===== config.mk =====
export PLATFORM = ihp-sg13g2
export DESIGN_NAME = mc_ctrl
export DESIGN_NICKNAME = d
export VERILOG_FILES = /design/src/rtl/mc_ctrl.sv
export SDC_FILE = /design/constraint.sdc
export NUM_CORES = 1
export LEC_CHECK = 0
export BUFFER_PORTS_ARGS = -buffer_cell sg13g2_buf_2
export CAP_MARGIN = 30
export CORE_AREA = 24 24 87 90
export CTS_CLUSTER_SIZE = 4
export DETAILED_ROUTE_END_ITERATION = 16
export DIE_AREA = 0 0 111 114
export PLACE_DENSITY = 0.76
export SLEW_MARGIN = 0
export SYNTH_ARGS = -nofsm -noshare
export SYNTH_HDL_FRONTEND = slang
export SYNTH_SLANG_ARGS = --single-unit

===== constraint.sdc =====
create_clock -name clk -period 1.1 [get_ports clk]
set_clock_uncertainty 0.1 [all_clocks]
set_input_delay 0.055 -clock clk [delete_from_list [all_inputs] [get_ports clk]]
set_output_delay 0.055 -clock clk [all_outputs]
set_load 0.1 [all_outputs]

===== src/rtl/mc_ctrl.sv =====
// Multi-cycle main controller: decodes op/funct and sequences one state per clock.
// Optional feature macro: CTRL_ADDIU_EN (decodes addiu as an I-type ALU instruction).
module mc_ctrl (
    input  logic       clk,
    input  logic       reset,
    input  logic [5:0] op,
    input  logic [5:0] funct,
    input  logic       zero,
    output logic       pcwr,
    output logic       irwr,
    output logic       regwr,
    output logic       memwr,
    output logic [1:0] extop,
    output logic       alusrc,
    output logic [2:0] aluop,
    output logic [1:0] regdst,
    output logic [1:0] memtoreg,
    output logic [1:0] npcop
);
    typedef enum logic [3:0] {
        FETCH  = 4'd0,
        DECODE = 4'd1,
        EXE    = 4'd2,
        ALUWB  = 4'd3,
        MADDR  = 4'd4,
        MRD    = 4'd5,
        MWB    = 4'd6,
        MWR    = 4'd7,
        BRANCH = 4'd8,
        JUMP   = 4'd9
    } state_e;

    typedef struct packed {
        logic       pcwr;
        logic       irwr;
        logic       regwr;
        logic       memwr;
        logic       alusrc;
        logic [2:0] aluop;
        logic [1:0] regdst;
        logic [1:0] memtoreg;
        logic [1:0] npcop;
    } ctrl_t;

    localparam logic [5:0] OP_RTYPE = 6'b000000;
    localparam logic [5:0] OP_ORI   = 6'b001101;
    localparam logic [5:0] OP_LW    = 6'b100011;
    localparam logic [5:0] OP_SW    = 6'b101011;
    localparam logic [5:0] OP_BEQ   = 6'b000100;
    localparam logic [5:0] OP_LUI   = 6'b001111;
    localparam logic [5:0] OP_J     = 6'b000010;
    localparam logic [5:0] OP_JAL   = 6'b000011;
    localparam logic [5:0] FN_ADDU  = 6'b100001;
    localparam logic [5:0] FN_SUBU  = 6'b100011;
    localparam logic [5:0] FN_JR    = 6'b001000;

    logic is_r, r_addu, r_subu, r_jr;
    logic i_ori, i_lw, i_sw, i_beq, i_lui, i_j, i_jal, i_addiu;
    logic [1:0] ext_c;
    state_e state_q, state_d;
    ctrl_t  ctrl_q, ctrl_d;

    assign is_r   = (op == OP_RTYPE);
    assign r_addu = is_r && (funct == FN_ADDU);
    assign r_subu = is_r && (funct == FN_SUBU);
    assign r_jr   = is_r && (funct == FN_JR);
    assign i_ori  = (op == OP_ORI);
    assign i_lw   = (op == OP_LW);
    assign i_sw   = (op == OP_SW);
    assign i_beq  = (op == OP_BEQ);
    assign i_lui  = (op == OP_LUI);
    assign i_j    = (op == OP_J);
    assign i_jal  = (op == OP_JAL);
`ifdef CTRL_ADDIU_EN
    localparam logic [5:0] OP_ADDIU = 6'b001001;
    assign i_addiu = (op == OP_ADDIU);
`else
    assign i_addiu = 1'b0;
`endif

    always_comb begin
        ext_c = 2'b00;
        if (i_lw || i_sw || i_beq || i_addiu) ext_c = 2'b01;
        else if (i_lui)                       ext_c = 2'b10;
    end

    always_comb begin
        state_d = FETCH;
        case (state_q)
            FETCH:  state_d = DECODE;
            DECODE: begin
                if (r_addu || r_subu || i_ori || i_lui || i_addiu) state_d = EXE;
                else if (i_lw || i_sw)                           state_d = MADDR;
                else if (i_beq)                                  state_d = BRANCH;
                else if (i_j || i_jal || r_jr)                   state_d = JUMP;
                else                                             state_d = FETCH;
            end
            EXE:    state_d = ALUWB;
            MADDR:  state_d = i_lw ? MRD : MWR;
            MRD:    state_d = MWB;
            default: state_d = FETCH;
        endcase
    end

    // Controls are registered from the upcoming state; op/funct are already stable when they matter.
    always_comb begin
        ctrl_d = '0;
        case (state_d)
            FETCH: begin
                ctrl_d.pcwr = 1'b1;
                ctrl_d.irwr = 1'b1;
            end
            EXE: begin
                ctrl_d.alusrc = !is_r;
                if (r_subu)     ctrl_d.aluop = 3'b001;
                else if (i_ori) ctrl_d.aluop = 3'b010;
            end
            ALUWB: begin
                ctrl_d.regwr  = 1'b1;
                ctrl_d.regdst = is_r ? 2'b01 : 2'b00;
            end
            MADDR: ctrl_d.alusrc = 1'b1;
            MWB: begin
                ctrl_d.regwr    = 1'b1;
                ctrl_d.memtoreg = 2'b01;
            end
            MWR:    ctrl_d.memwr = 1'b1;
            BRANCH: begin
                ctrl_d.aluop = 3'b001;
                ctrl_d.npcop = 2'b01;
            end
            JUMP: begin
                ctrl_d.pcwr  = 1'b1;
                ctrl_d.npcop = r_jr ? 2'b11 : 2'b10;
                if (i_jal) begin
                    ctrl_d.regwr    = 1'b1;
                    ctrl_d.regdst   = 2'b10;
                    ctrl_d.memtoreg = 2'b10;
                end
            end
            default: ;
        endcase
    end

    always_ff @(posedge clk) begin
        if (reset) begin
            state_q     <= FETCH;
            ctrl_q      <= '0;
            ctrl_q.pcwr <= 1'b1;
            ctrl_q.irwr <= 1'b1;
        end else begin
            state_q <= state_d;
            ctrl_q  <= ctrl_d;
        end
    end

    // Branch PC write follows the live zero flag; reset masks every output immediately.
    assign pcwr     = !reset && (ctrl_q.pcwr || (state_q == BRANCH && zero));
    assign irwr     = !reset && ctrl_q.irwr;
    assign regwr    = !reset && ctrl_q.regwr;
    assign memwr    = !reset && ctrl_q.memwr;
    assign alusrc   = !reset && ctrl_q.alusrc;
    assign aluop    = reset ? 3'b000 : ctrl_q.aluop;
    assign regdst   = reset ? 2'b00 : ctrl_q.regdst;
    assign memtoreg = reset ? 2'b00 : ctrl_q.memtoreg;
    assign npcop    = reset ? 2'b00 : ctrl_q.npcop;
    assign extop    = reset ? 2'b00 : ext_c;
endmodule


==> metrics.md, run 1 <==
| Metric | Value |
|---|---|
| Ys Warns | `1` |
| Netlist cell types | `24` |
| GRT Total Usage | `4.23%` |
| Crit path DAT | `990 ps` |
| Internal | `996 µW` |
| Max Freq | `972 MHz` |
| First-pass GRT wire length | `5750 µm` |
| Worst Hold Launch | `reset` |
| Fillers | `228` |
| Required time of the critical path | `1060 ps` |
| Worst reg2reg startpoint | `state_q[1]$_SDFF_PP0_` |
| Status | `finished, final reports clean` |
| I/O pin cnt | `31` |
| #FFs+latches synth | `17` |
| Die height | `114 µm` |
| DP HPWL | `2980 µm` |
| GRT overflow | `0` |
| GPL Wtd Cong | `0.497` |
| Final core occ | `60.7%` |
| Vias in the first global route | `916` |
| Hold crit path type | `in2reg` |
| Leakage | `0.100 µW` |
| Share of layout cells above drive strength 1 | `30.7%` |
| Seq pwr share | `69.0%` |
| Most frequent cells in the layout | `35 x buf_2, 17 x tiehi, 14 x dfrbpq_1` |
| Final Hold Vio Count | `0` |
| Max Cap Viol | `0` |
| Routed WL per cell | `20.6 µm` |
| Slew @ Worst Pin | `217 ps` |
| Non-filler cells, final | `176` |
| Area growth syn-to-layout | `39.0%` |
| Hold depth | `3` |
| Nets | `190` |
| Average size of a mapped cell | `15.5 µm²` |
| Pwr per Cell Area | `531 nW/µm²` |
| TritonCTS Buffers | `5` |
| Fin crit share | `93.6%` |
| Worst-Skew Late Latency | `180 ps` |
| CP Class | `reg2reg` |
| Area of the core | `3800 µm²` |
| Clock slew at reported path FFs | `50 ps` |
| Clk pwr share | `19.0%` |
| CTS sink cnt | `17` |
| Setup-failing EPs final | `0` |
| Max-slew headroom | `91.3%` |
| Sw Pwr | `230 µW` |
| CTS tree | `built` |
| Syn Inst Count | `107` |
| Drt first pass iters | `4` |
| DRC Markers | `0` |
| Max-fanout violation count | `0` |
| Comb power frac | `12.0%` |
| Commonest non-fill, non-tap cell in the layout | `buf_2` |
| Synth Flop Type | `dfrbpq_1` |
| Critical Path Fanout Max | `6` |
| Setup TNS | `0 ps` |
| Slew Limit Fails | `0` |
| Initial antenna violation count | `0` |
| VDD IR max | `3780 µV` |
| Via count | `914` |
| Initial Utilization | `43.7%` |
| First DRT Iteration DRCs | `95` |
| Hold endpoint | `ctrl_q[13]$_SDFF_PP1_` |
| H-tree depth | `2` |
| # port buffers | `29` |
| DR vias/cell | `5.19` |
| Largest net degree at the start of global routing | `9` |
| R2R setup slack | `70 ps` |
| Wirelength, routed | `3630 µm` |
| Placed insts | `161` |
| Num rows | `16` |
| Clk root buf | `buf_2` |
| Post-route ant nets | `0` |
| R2R depth | `6` |
| Clock Tree Buf Depth | `2` |
| Reg-to-Reg End | `ctrl_q[7]$_SDFF_PP0_` |
| Dpl cell area | `2130 µm²` |
| Diodes inserted | `0` |
| WHS | `28.3 ps` |
| Sequential-to-total area share from yosys stat | `50.1%` |
| Critical path endpoint category | `flop` |
| Critical path startpoint category | `flop` |
| Num tapcells | `0` |
| Die footprint | `12700 µm²` |
| Chip Width | `111 µm` |
| Fin area | `2310 µm²` |
| Net Sw Frac | `18.8%` |
| Min Tclk post-route | `1030 ps` |
| Mapped cell area | `1660 µm²` |
[worst max-delay path by stage]
stage	depth (start not counted)	end	slack [ps]	from
CTS	4	pcwr	2	state_q[0]$_SDFF_PP0_
global placement	6	ctrl_q[12]$_SDFF_PP1_	50	op[2]
finish	6	ctrl_q[7]$_SDFF_PP0_	70	state_q[1]$_SDFF_PP0_
floorplan	3	extop[1]	60	op[4]
global route	6	ctrl_q[7]$_SDFF_PP0_	-8	state_q[1]$_SDFF_PP0_
detailed placement	5	ctrl_q[12]$_SDFF_PP1_	30	state_q[0]$_SDFF_PP0_
[per-layer routing]
layer / GRT usage, % / wire, µm / up-vias
Metal1: - / - / 494
Metal2: 12.3 / 2050 / 391
Metal3: 5.60 / 1440 / 29
Metal4: 0 / 146 / 0
Metal5: 0 / 0 / -
[state kept, by name, indices dropped and copies added, names as in the netlist]
register	count
ctrl_q	13
state_q	4
[power by group through the flow]
stage	Clock [µW]	Sequential [µW]	Combinational, µW
2_1_floorplan	0	856	83.8
3_3_place_gp	0	856	126
3_5_place_dp	0	857	130
4_1_cts	244	843	140
5_1_grt	268	845	161
6_report	233	846	148
[kinds of logic after synthesis]
| family | synth area share, % |
|---|---|
| other cells | 0.873 |
| buf+inv | 4.26 |
| compound gates | 12.0 |
| flops | 50.1 |
| simple gates | 32.8 |
[metrics by stage]
stage	setup WS, ps	power [µW]
after floorplan	59.3	940
after global placement	45.1	983
after detailed placement	25.4	986
after CTS	1.64	1230
after global routing	-8.03	1270
final	70.8	1230
[cells in the mapped netlist, types with 2 or more instances]
cell | count | share of area, %
dfrbpq_1 | 17 | 50
a21oi_1 | 12 | 6.6
nor2b_1 | 12 | 6.6
nor2_1 | 10 | 4.4
inv_1 | 9 | 2.9
nor3_1 | 8 | 4.4
nand2_1 | 4 | 1.7
nand2b_1 | 4 | 2.2
nand4_1 | 4 | 2.6
o21ai_1 | 4 | 2.2
buf_1 | 3 | 1.3
a21o_1 | 2 | 1.5
a221oi_1 | 2 | 1.7
nand2_2 | 2 | 1.3
nand2b_2 | 2 | 1.7
nor4_1 | 2 | 1.3
or2_1 | 2 | 1.1
or3_1 | 2 | 1.5
[layout make-up]
cell class / instances / area (µm²) / share of cell area [%]
Multi-Input combinational cell: 76 / 773 / 33.5
Tie cell: 18 / 131 / 5.66
Inverter: 9 / 52.6 / 2.28
Timing Repair Buffer: 48 / 454 / 19.6
Clock inverter: 3 / 16.3 / 0.707
Clock buffer: 5 / 45.4 / 1.96
Sequential cell: 17 / 838 / 36.3
[worst max-delay path: stages (launching register included)]
cell and delay (ps):
dfrbpq_2 200, inv_2 50, nand2_2 60, nor3_2 180
nand2b_2 130, buf_2 110, nor3_1 70
[what timing repair did]
| item | in CTS | in global routing |
|---|---|---|
| pin swaps | 1 | 4 |
| hold buffers | 3 | 0 |
| hold endpoints to repair | 4 | 0 |
| setup endpoints to repair | 2 | 12 |
| setup buffers | 0 | 4 |
| resized for setup | 2 | 10 |
No activity file was read; power rests on OpenSTA's default activity.
==> run 2: changes to the inputs <==
--- a/config.mk
+++ b/config.mk
@@ -7,11 +7,13 @@
 export LEC_CHECK = 0
 export BUFFER_PORTS_ARGS = -buffer_cell sg13g2_buf_2
 export CAP_MARGIN = 30
-export CORE_AREA = 24 24 87 90
+export CELL_PAD_IN_SITES_DETAIL_PLACEMENT = 1
+export CELL_PAD_IN_SITES_GLOBAL_PLACEMENT = 1
+export CORE_MARGIN = 24
+export CORE_UTILIZATION = 35
 export CTS_CLUSTER_SIZE = 4
 export DETAILED_ROUTE_END_ITERATION = 16
-export DIE_AREA = 0 0 111 114
-export PLACE_DENSITY = 0.76
+export PLACE_DENSITY = 0.8
 export SLEW_MARGIN = 0
 export SYNTH_ARGS = -nofsm -noshare
 export SYNTH_HDL_FRONTEND = slang
==> run 2 against run 1 <==
  * Worst hold slack got worse by 11 ps
  * Flip-flop and latch count did not move
  * Critical endpoint is now ctrl_q[12]$_SDFF_PP1_
  * Largest cell class unchanged
  * Register-to-register slack worse by 70 ps
  * Total power increased by 1.1%
  * Final area decreased by 0.16%
  * Maximum frequency is 6.0% lower
  * Via count rose by 0.22%
  * Worst setup slack lost 66 ps
  * Non-clock buffer count decreased by 2
  * Sequential power is essentially flat
  * Utilization is 8.5 points lower
==> metrics.md, run 2 (same netlist as run 1, synthesis figures left out) <==
| Metric | Value |
|---|---|
| Num rows | `17` |
| Placed insts | `162` |
| Share of layout cells above drive strength 1 | `31.6%` |
| Setup-failing EPs final | `0` |
| R2R setup slack | `5 ps` |
| Worst path slowest cell | `dfrbpq_2` |
| CP startpoint | `state_q[0]$_SDFF_PP0_` |
| Pwr per Cell Area | `538 nW/µm²` |
| Critical Path Fanout Max | `4` |
| DR vias/cell | `5.26` |
| Crit path max-delay family | `compound AO/OA/AOI/OAI gates` |
| Status | `finished, final reports clean` |
| Dpl cell area | `2130 µm²` |
| Fin area | `2310 µm²` |
| Max Cap Viol | `0` |
| CTS tree | `built` |
| Initial antenna violation count | `0` |
| Critical path startpoint category | `flop` |
| DP HPWL | `3610 µm` |
| WHS | `17.2 ps` |
| Vias in the first global route | `955` |
| Wirelength, routed | `4450 µm` |
| Most frequent cells in the layout | `36 x buf_2, 17 x tiehi, 15 x dfrbpq_1` |
| # port buffers | `29` |
| H-tree depth | `2` |
| VDD IR max | `4620 µV` |
| Total power | `1240 µW` |
| Max-fanout violation count | `0` |
| Via count | `916` |
| Crit path DAT | `1080 ps` |
| Max stage delay on crit path | `220 ps` |
| Leakage | `0.122 µW` |
| Largest net degree at the start of global routing | `9` |
| Hold crit path type | `in2reg` |
| First DRT Iteration DRCs | `45` |
| First-pass GRT wire length | `6750 µm` |
| Drt first pass iters | `4` |
| Non-filler cells, final | `174` |
| Biggest regs | `ctrl_q x13, state_q x4` |
| Reg with most FFs | `ctrl_q` |
| I/O pin cnt | `31` |
| CP Class | `reg2reg` |
| Ordered cell list for the critical path | `buf_2 > nand2_2 > nor3_2 > a221oi_1 > a21o_1` |
| Internal | `994 µW` |
| Chip Width | `117 µm` |
| Comb power frac | `12.3%` |
| DRC Markers | `0` |
| Worst reg2reg startpoint | `state_q[0]$_SDFF_PP0_` |
| Die height | `117 µm` |
| Max-slew headroom | `91.2%` |
| Area growth syn-to-layout | `38.8%` |
| Nets | `188` |
| Clk pwr share | `19.6%` |
| Initial Utilization | `37.7%` |
| Fin crit share | `99.6%` |
| RSZ-0062 raised after global routing | `yes` |
| Commonest non-fill, non-tap cell in the layout | `buf_2` |
| Sw Pwr | `246 µW` |
| TritonCTS Buffers | `5` |
| Post-route ant nets | `0` |
| GPL Wtd Cong | `0.502` |
| Min Tclk post-route | `1100 ps` |
| GRT Total Usage | `4.60%` |
| Seq pwr share | `68.1%` |
| Routed WL per cell | `25.6 µm` |
| GRT overflow | `0` |
| Slew @ Worst Pin | `220 ps` |
| Setup TNS | `0 ps` |
| Area of the core | `4410 µm²` |
| Diodes inserted | `0` |
| Final Hold Vio Count | `0` |
| Critical path endpoint category | `flop` |
| Clock Tree Buf Depth | `2` |
| Max reg flops | `13` |
| CTS sink cnt | `17` |
| Required time of the critical path | `1080 ps` |
| Die footprint | `13700 µm²` |
| Clock slew at reported path FFs | `60 ps` |
| Max Freq | `913 MHz` |
| Slew Limit Fails | `0` |
| Num tapcells | `0` |
| Net Sw Frac | `19.8%` |
| Worst-Skew Late Latency | `200 ps` |
| Worst Hold Launch | `reset` |
| Critical path buffers and inverters | `1` |
| Clk root buf | `buf_2` |
## run 2: cell count changes in the layout (fill, tap and decap cells not counted), sizes merged
cell	previous run	this run
buf	50	48
## run 2: path summary, 6_finish.rpt
check,end,depth (start not counted)
setup reg to reg,ctrl_q[12]$_SDFF_PP1_,5
hold reg to reg,ctrl_q[10]$_SDFF_PP0_,1
hold / removal,ctrl_q[13]$_SDFF_PP1_,3
setup / recovery,ctrl_q[12]$_SDFF_PP1_,5
## run 2: worst reg2reg max path, stage by stage (launching register included)
cell	delay, ps
dfrbpq_2	220
buf_2	110
nand2_2	70
nor3_2	170
a221oi_1	170
a21o_1	150
## run 2: layout make-up
cell class / instances / area (µm²)
clock inverters: 3 / 16.3
clock buffers: 5 / 45.4
inverters: 9 / 52.6
fillers: 334 / 2100
multi-input cells: 76 / 791
repair buffers: 46 / 434
tie cells: 18 / 131
flip-flops and latches: 17 / 836
## run 2: metrics by stage
step	util, %	setup WS [ps]
detailed placement	48.4	-23.1
CTS	51.6	14.2
global route	52.3	-34.5
floorplan	-	59.3
finish	52.3	4.68
global placement	48.4	37.3
## run 2: power groups by stage
stage	sequential, µW	clock [µW]	combinational (µW)
after global placement	856	0	128
final	844	243	153
after floorplan	856	0	83.8
after detailed placement	856	0	135
after global routing	842	286	165
after CTS	843	252	149
## run 2: what timing repair did
| item | in CTS | in global routing |
|---|---|---|
| hold endpoints to repair | 3 | 0 |
| gates cloned | 0 | 0 |
| hold buffers | 3 | 0 |
| resized for setup | 6 | 7 |
| endpoints found under the setup margin | 9 | 11 |
| pin swaps | 2 | 4 |
| setup buffers | 1 | 0 |
## run 2: per-layer routing
metal   routed length [µm]  global-route usage (%)
Metal2                2810                    13.8
Metal3                1550                    5.59
Metal4                  88                       0
Metal5                   0                       0
==> run 3: changes to the inputs <==
--- a/config.mk
+++ b/config.mk
@@ -13,6 +13,7 @@
 export CORE_UTILIZATION = 35
 export CTS_CLUSTER_SIZE = 4
 export DETAILED_ROUTE_END_ITERATION = 16
+export MAX_ROUTING_LAYER = Metal4
 export PLACE_DENSITY = 0.8
 export SLEW_MARGIN = 0
 export SYNTH_ARGS = -nofsm -noshare
==> run 3 against run 2 <==
  * The flow now finishes with violations (setup timing)
  * Largest power group unchanged
  * Clock power about the same
  * Global-route usage rose by 1.8 points
  * Combinational power is essentially flat
  * Critical path depth unchanged
  * Via count rose by 0.11%
  * Maximum frequency is 0.85% lower
  * First-iteration DRC count down 6.7%
  * Routed wire length up 0.22%
==> metrics.md, run 3 (same netlist as run 1, synthesis figures left out) <==
| Metric | Value |
|---|---|
| First DRT Iteration DRCs | `42` |
| Wirelength, routed | `4460 µm` |
| Status | `complete, but fails checks` |
| Crit path DAT | `1090 ps` |
| Clock Tree Buf Depth | `2` |
| Initial Utilization | `37.7%` |
| Via count | `917` |
| Critical Path Fanout Max | `4` |
| Initial antenna violation count | `0` |
| Critical path buffers and inverters | `1` |
| Num rows | `17` |
| Fillers | `334` |
| CP Class | `reg2reg` |
| Drt first pass iters | `4` |
| Crit path max-delay family | `compound AO/OA/AOI/OAI gates` |
| Non-filler cells, final | `174` |
| Max-fanout violation count | `0` |
| Max stage delay on crit path | `220 ps` |
| DP HPWL | `3610 µm` |
| Biggest regs | `ctrl_q x13, state_q x4` |
| Die height | `117 µm` |
| Worst path slowest cell | `dfrbpq_2` |
| Ordered cell list for the critical path | `buf_2 > nand2_2 > nor3_2 > a221oi_1 > a21o_1` |
| DRC Markers | `0` |
| Die footprint | `13700 µm²` |
| GPL Wtd Cong | `0.621` |
| Share of layout cells above drive strength 1 | `31.6%` |
| Slew @ Worst Pin | `221 ps` |
| Max Freq | `905 MHz` |
| Clk root buf | `buf_2` |
| TritonCTS Buffers | `5` |
| Min Tclk post-route | `1100 ps` |
| Critical path startpoint category | `flop` |
| Required time of the critical path | `1080 ps` |
| Max-slew headroom | `91.2%` |
| Area growth syn-to-layout | `38.8%` |
| Commonest non-fill, non-tap cell in the layout | `buf_2` |
| # port buffers | `29` |
| Pwr per Cell Area | `538 nW/µm²` |
| Leakage | `0.122 µW` |
| Reg with most FFs | `ctrl_q` |
| Failing checks | `setup timing` |
| Largest net degree at the start of global routing | `9` |
| WHS | `19.3 ps` |
| Setup ws final | `-4.72 ps` |
| Routed WL per cell | `25.6 µm` |
| Post-route ant nets | `0` |
| Vias in the first global route | `970` |
| H-tree depth | `2` |
| Max reg flops | `13` |
| GRT Total Usage | `6.38%` |
| First-pass GRT wire length | `6750 µm` |
| Num tapcells | `0` |
| GRT overflow | `0` |
| CTS tree | `built` |
| Diodes inserted | `0` |
| Max Cap Viol | `0` |
| Fin crit share | `100%` |
| Slew Limit Fails | `0` |
| Most frequent cells in the layout | `36 x buf_2, 17 x tiehi, 15 x dfrbpq_1` |
| CTS sink cnt | `17` |
| Placed insts | `162` |
| Setup-failing EPs final | `1` |
| Final Hold Vio Count | `0` |
| Area of the core | `4410 µm²` |
| Final core occ | `52.3%` |
| Chip Width | `117 µm` |
| Clock slew at reported path FFs | `60 ps` |
| VDD IR max | `4590 µV` |
| I/O pin cnt | `31` |
| DR vias/cell | `5.27` |
| Critical path endpoint category | `flop` |
| Hold crit path type | `in2reg` |
| Worst-Skew Late Latency | `200 ps` |
| Nets | `188` |
-- run 3: cell counts in the layout (fill, tap and decap cells not counted) --
Identical to the previous run, type by type.
-- run 3: path summary, 6_finish.rpt --
check,slack (ps),cells past startpoint,start,end
worst max-delay path,-5,5,state_q[0]$_SDFF_PP0_,ctrl_q[12]$_SDFF_PP1_
worst max register to register,-5,5,state_q[0]$_SDFF_PP0_,ctrl_q[12]$_SDFF_PP1_
worst min-delay path,20,3,reset,ctrl_q[13]$_SDFF_PP1_
worst min register to register,200,1,state_q[0]$_SDFF_PP0_,ctrl_q[10]$_SDFF_PP0_
-- run 3: layout make-up --
| cell class | instances | area [µm²] | share of cell area [%] |
|---|---|---|---|
| clock buffers | 5 | 45.4 | 1.97 |
| clock inverters | 3 | 16.3 | 0.708 |
| inverters | 9 | 52.6 | 2.28 |
| multi-input cells | 76 | 791 | 34.3 |
| flip-flops and latches | 17 | 836 | 36.3 |
| tie cells | 18 | 131 | 5.66 |
| repair buffers | 46 | 434 | 18.8 |
-- run 3: worst reg2reg max path, stage by stage (launching register included) --
cell and delay, ps:
dfrbpq_2 220, buf_2 110, nand2_2 70, nor3_2 170, a221oi_1 180, a21o_1 150
-- run 3: power by group --
group          switching, µW  internal [µW]  total (µW)
Sequential              3.86            841         844
Clock                    145           98.4         243
Combinational           97.6           55.1         153
Total                    246            994        1240
-- run 3: repair_timing --
action / CTS / global route
resized for setup: 6 / 7
endpoints found under the hold margin: 3 / 0
gates cloned: 0 / 0
pin swaps: 2 / 4
hold buffers: 3 / 0
endpoints found under the setup margin: 9 / 11
setup buffers: 1 / 0
-- run 3: through the flow --
step | instance area, µm² | total power [µW] | setup TNS (ps) | setup WS (ps)
6_report | 2310 | 1240 | -4.72 | -4.72
3_5_place_dp | 2130 | 991 | -69.9 | -23.1
2_1_floorplan | 1800 | 940 | 0 | 59.3
3_3_place_gp | 2130 | 984 | 0 | 37.3
4_1_cts | 2280 | 1240 | 0 | 14.2
5_1_grt | 2310 | 1290 | -192 | -31.1
-- run 3: routing by layer --
layer	up-vias	GRT usage [%]	wire, µm
Metal5	-	-	0
Metal4	0	0	144
Metal3	21	5.59	1570
Metal2	404	13.8	2740
Metal1	492	-	-
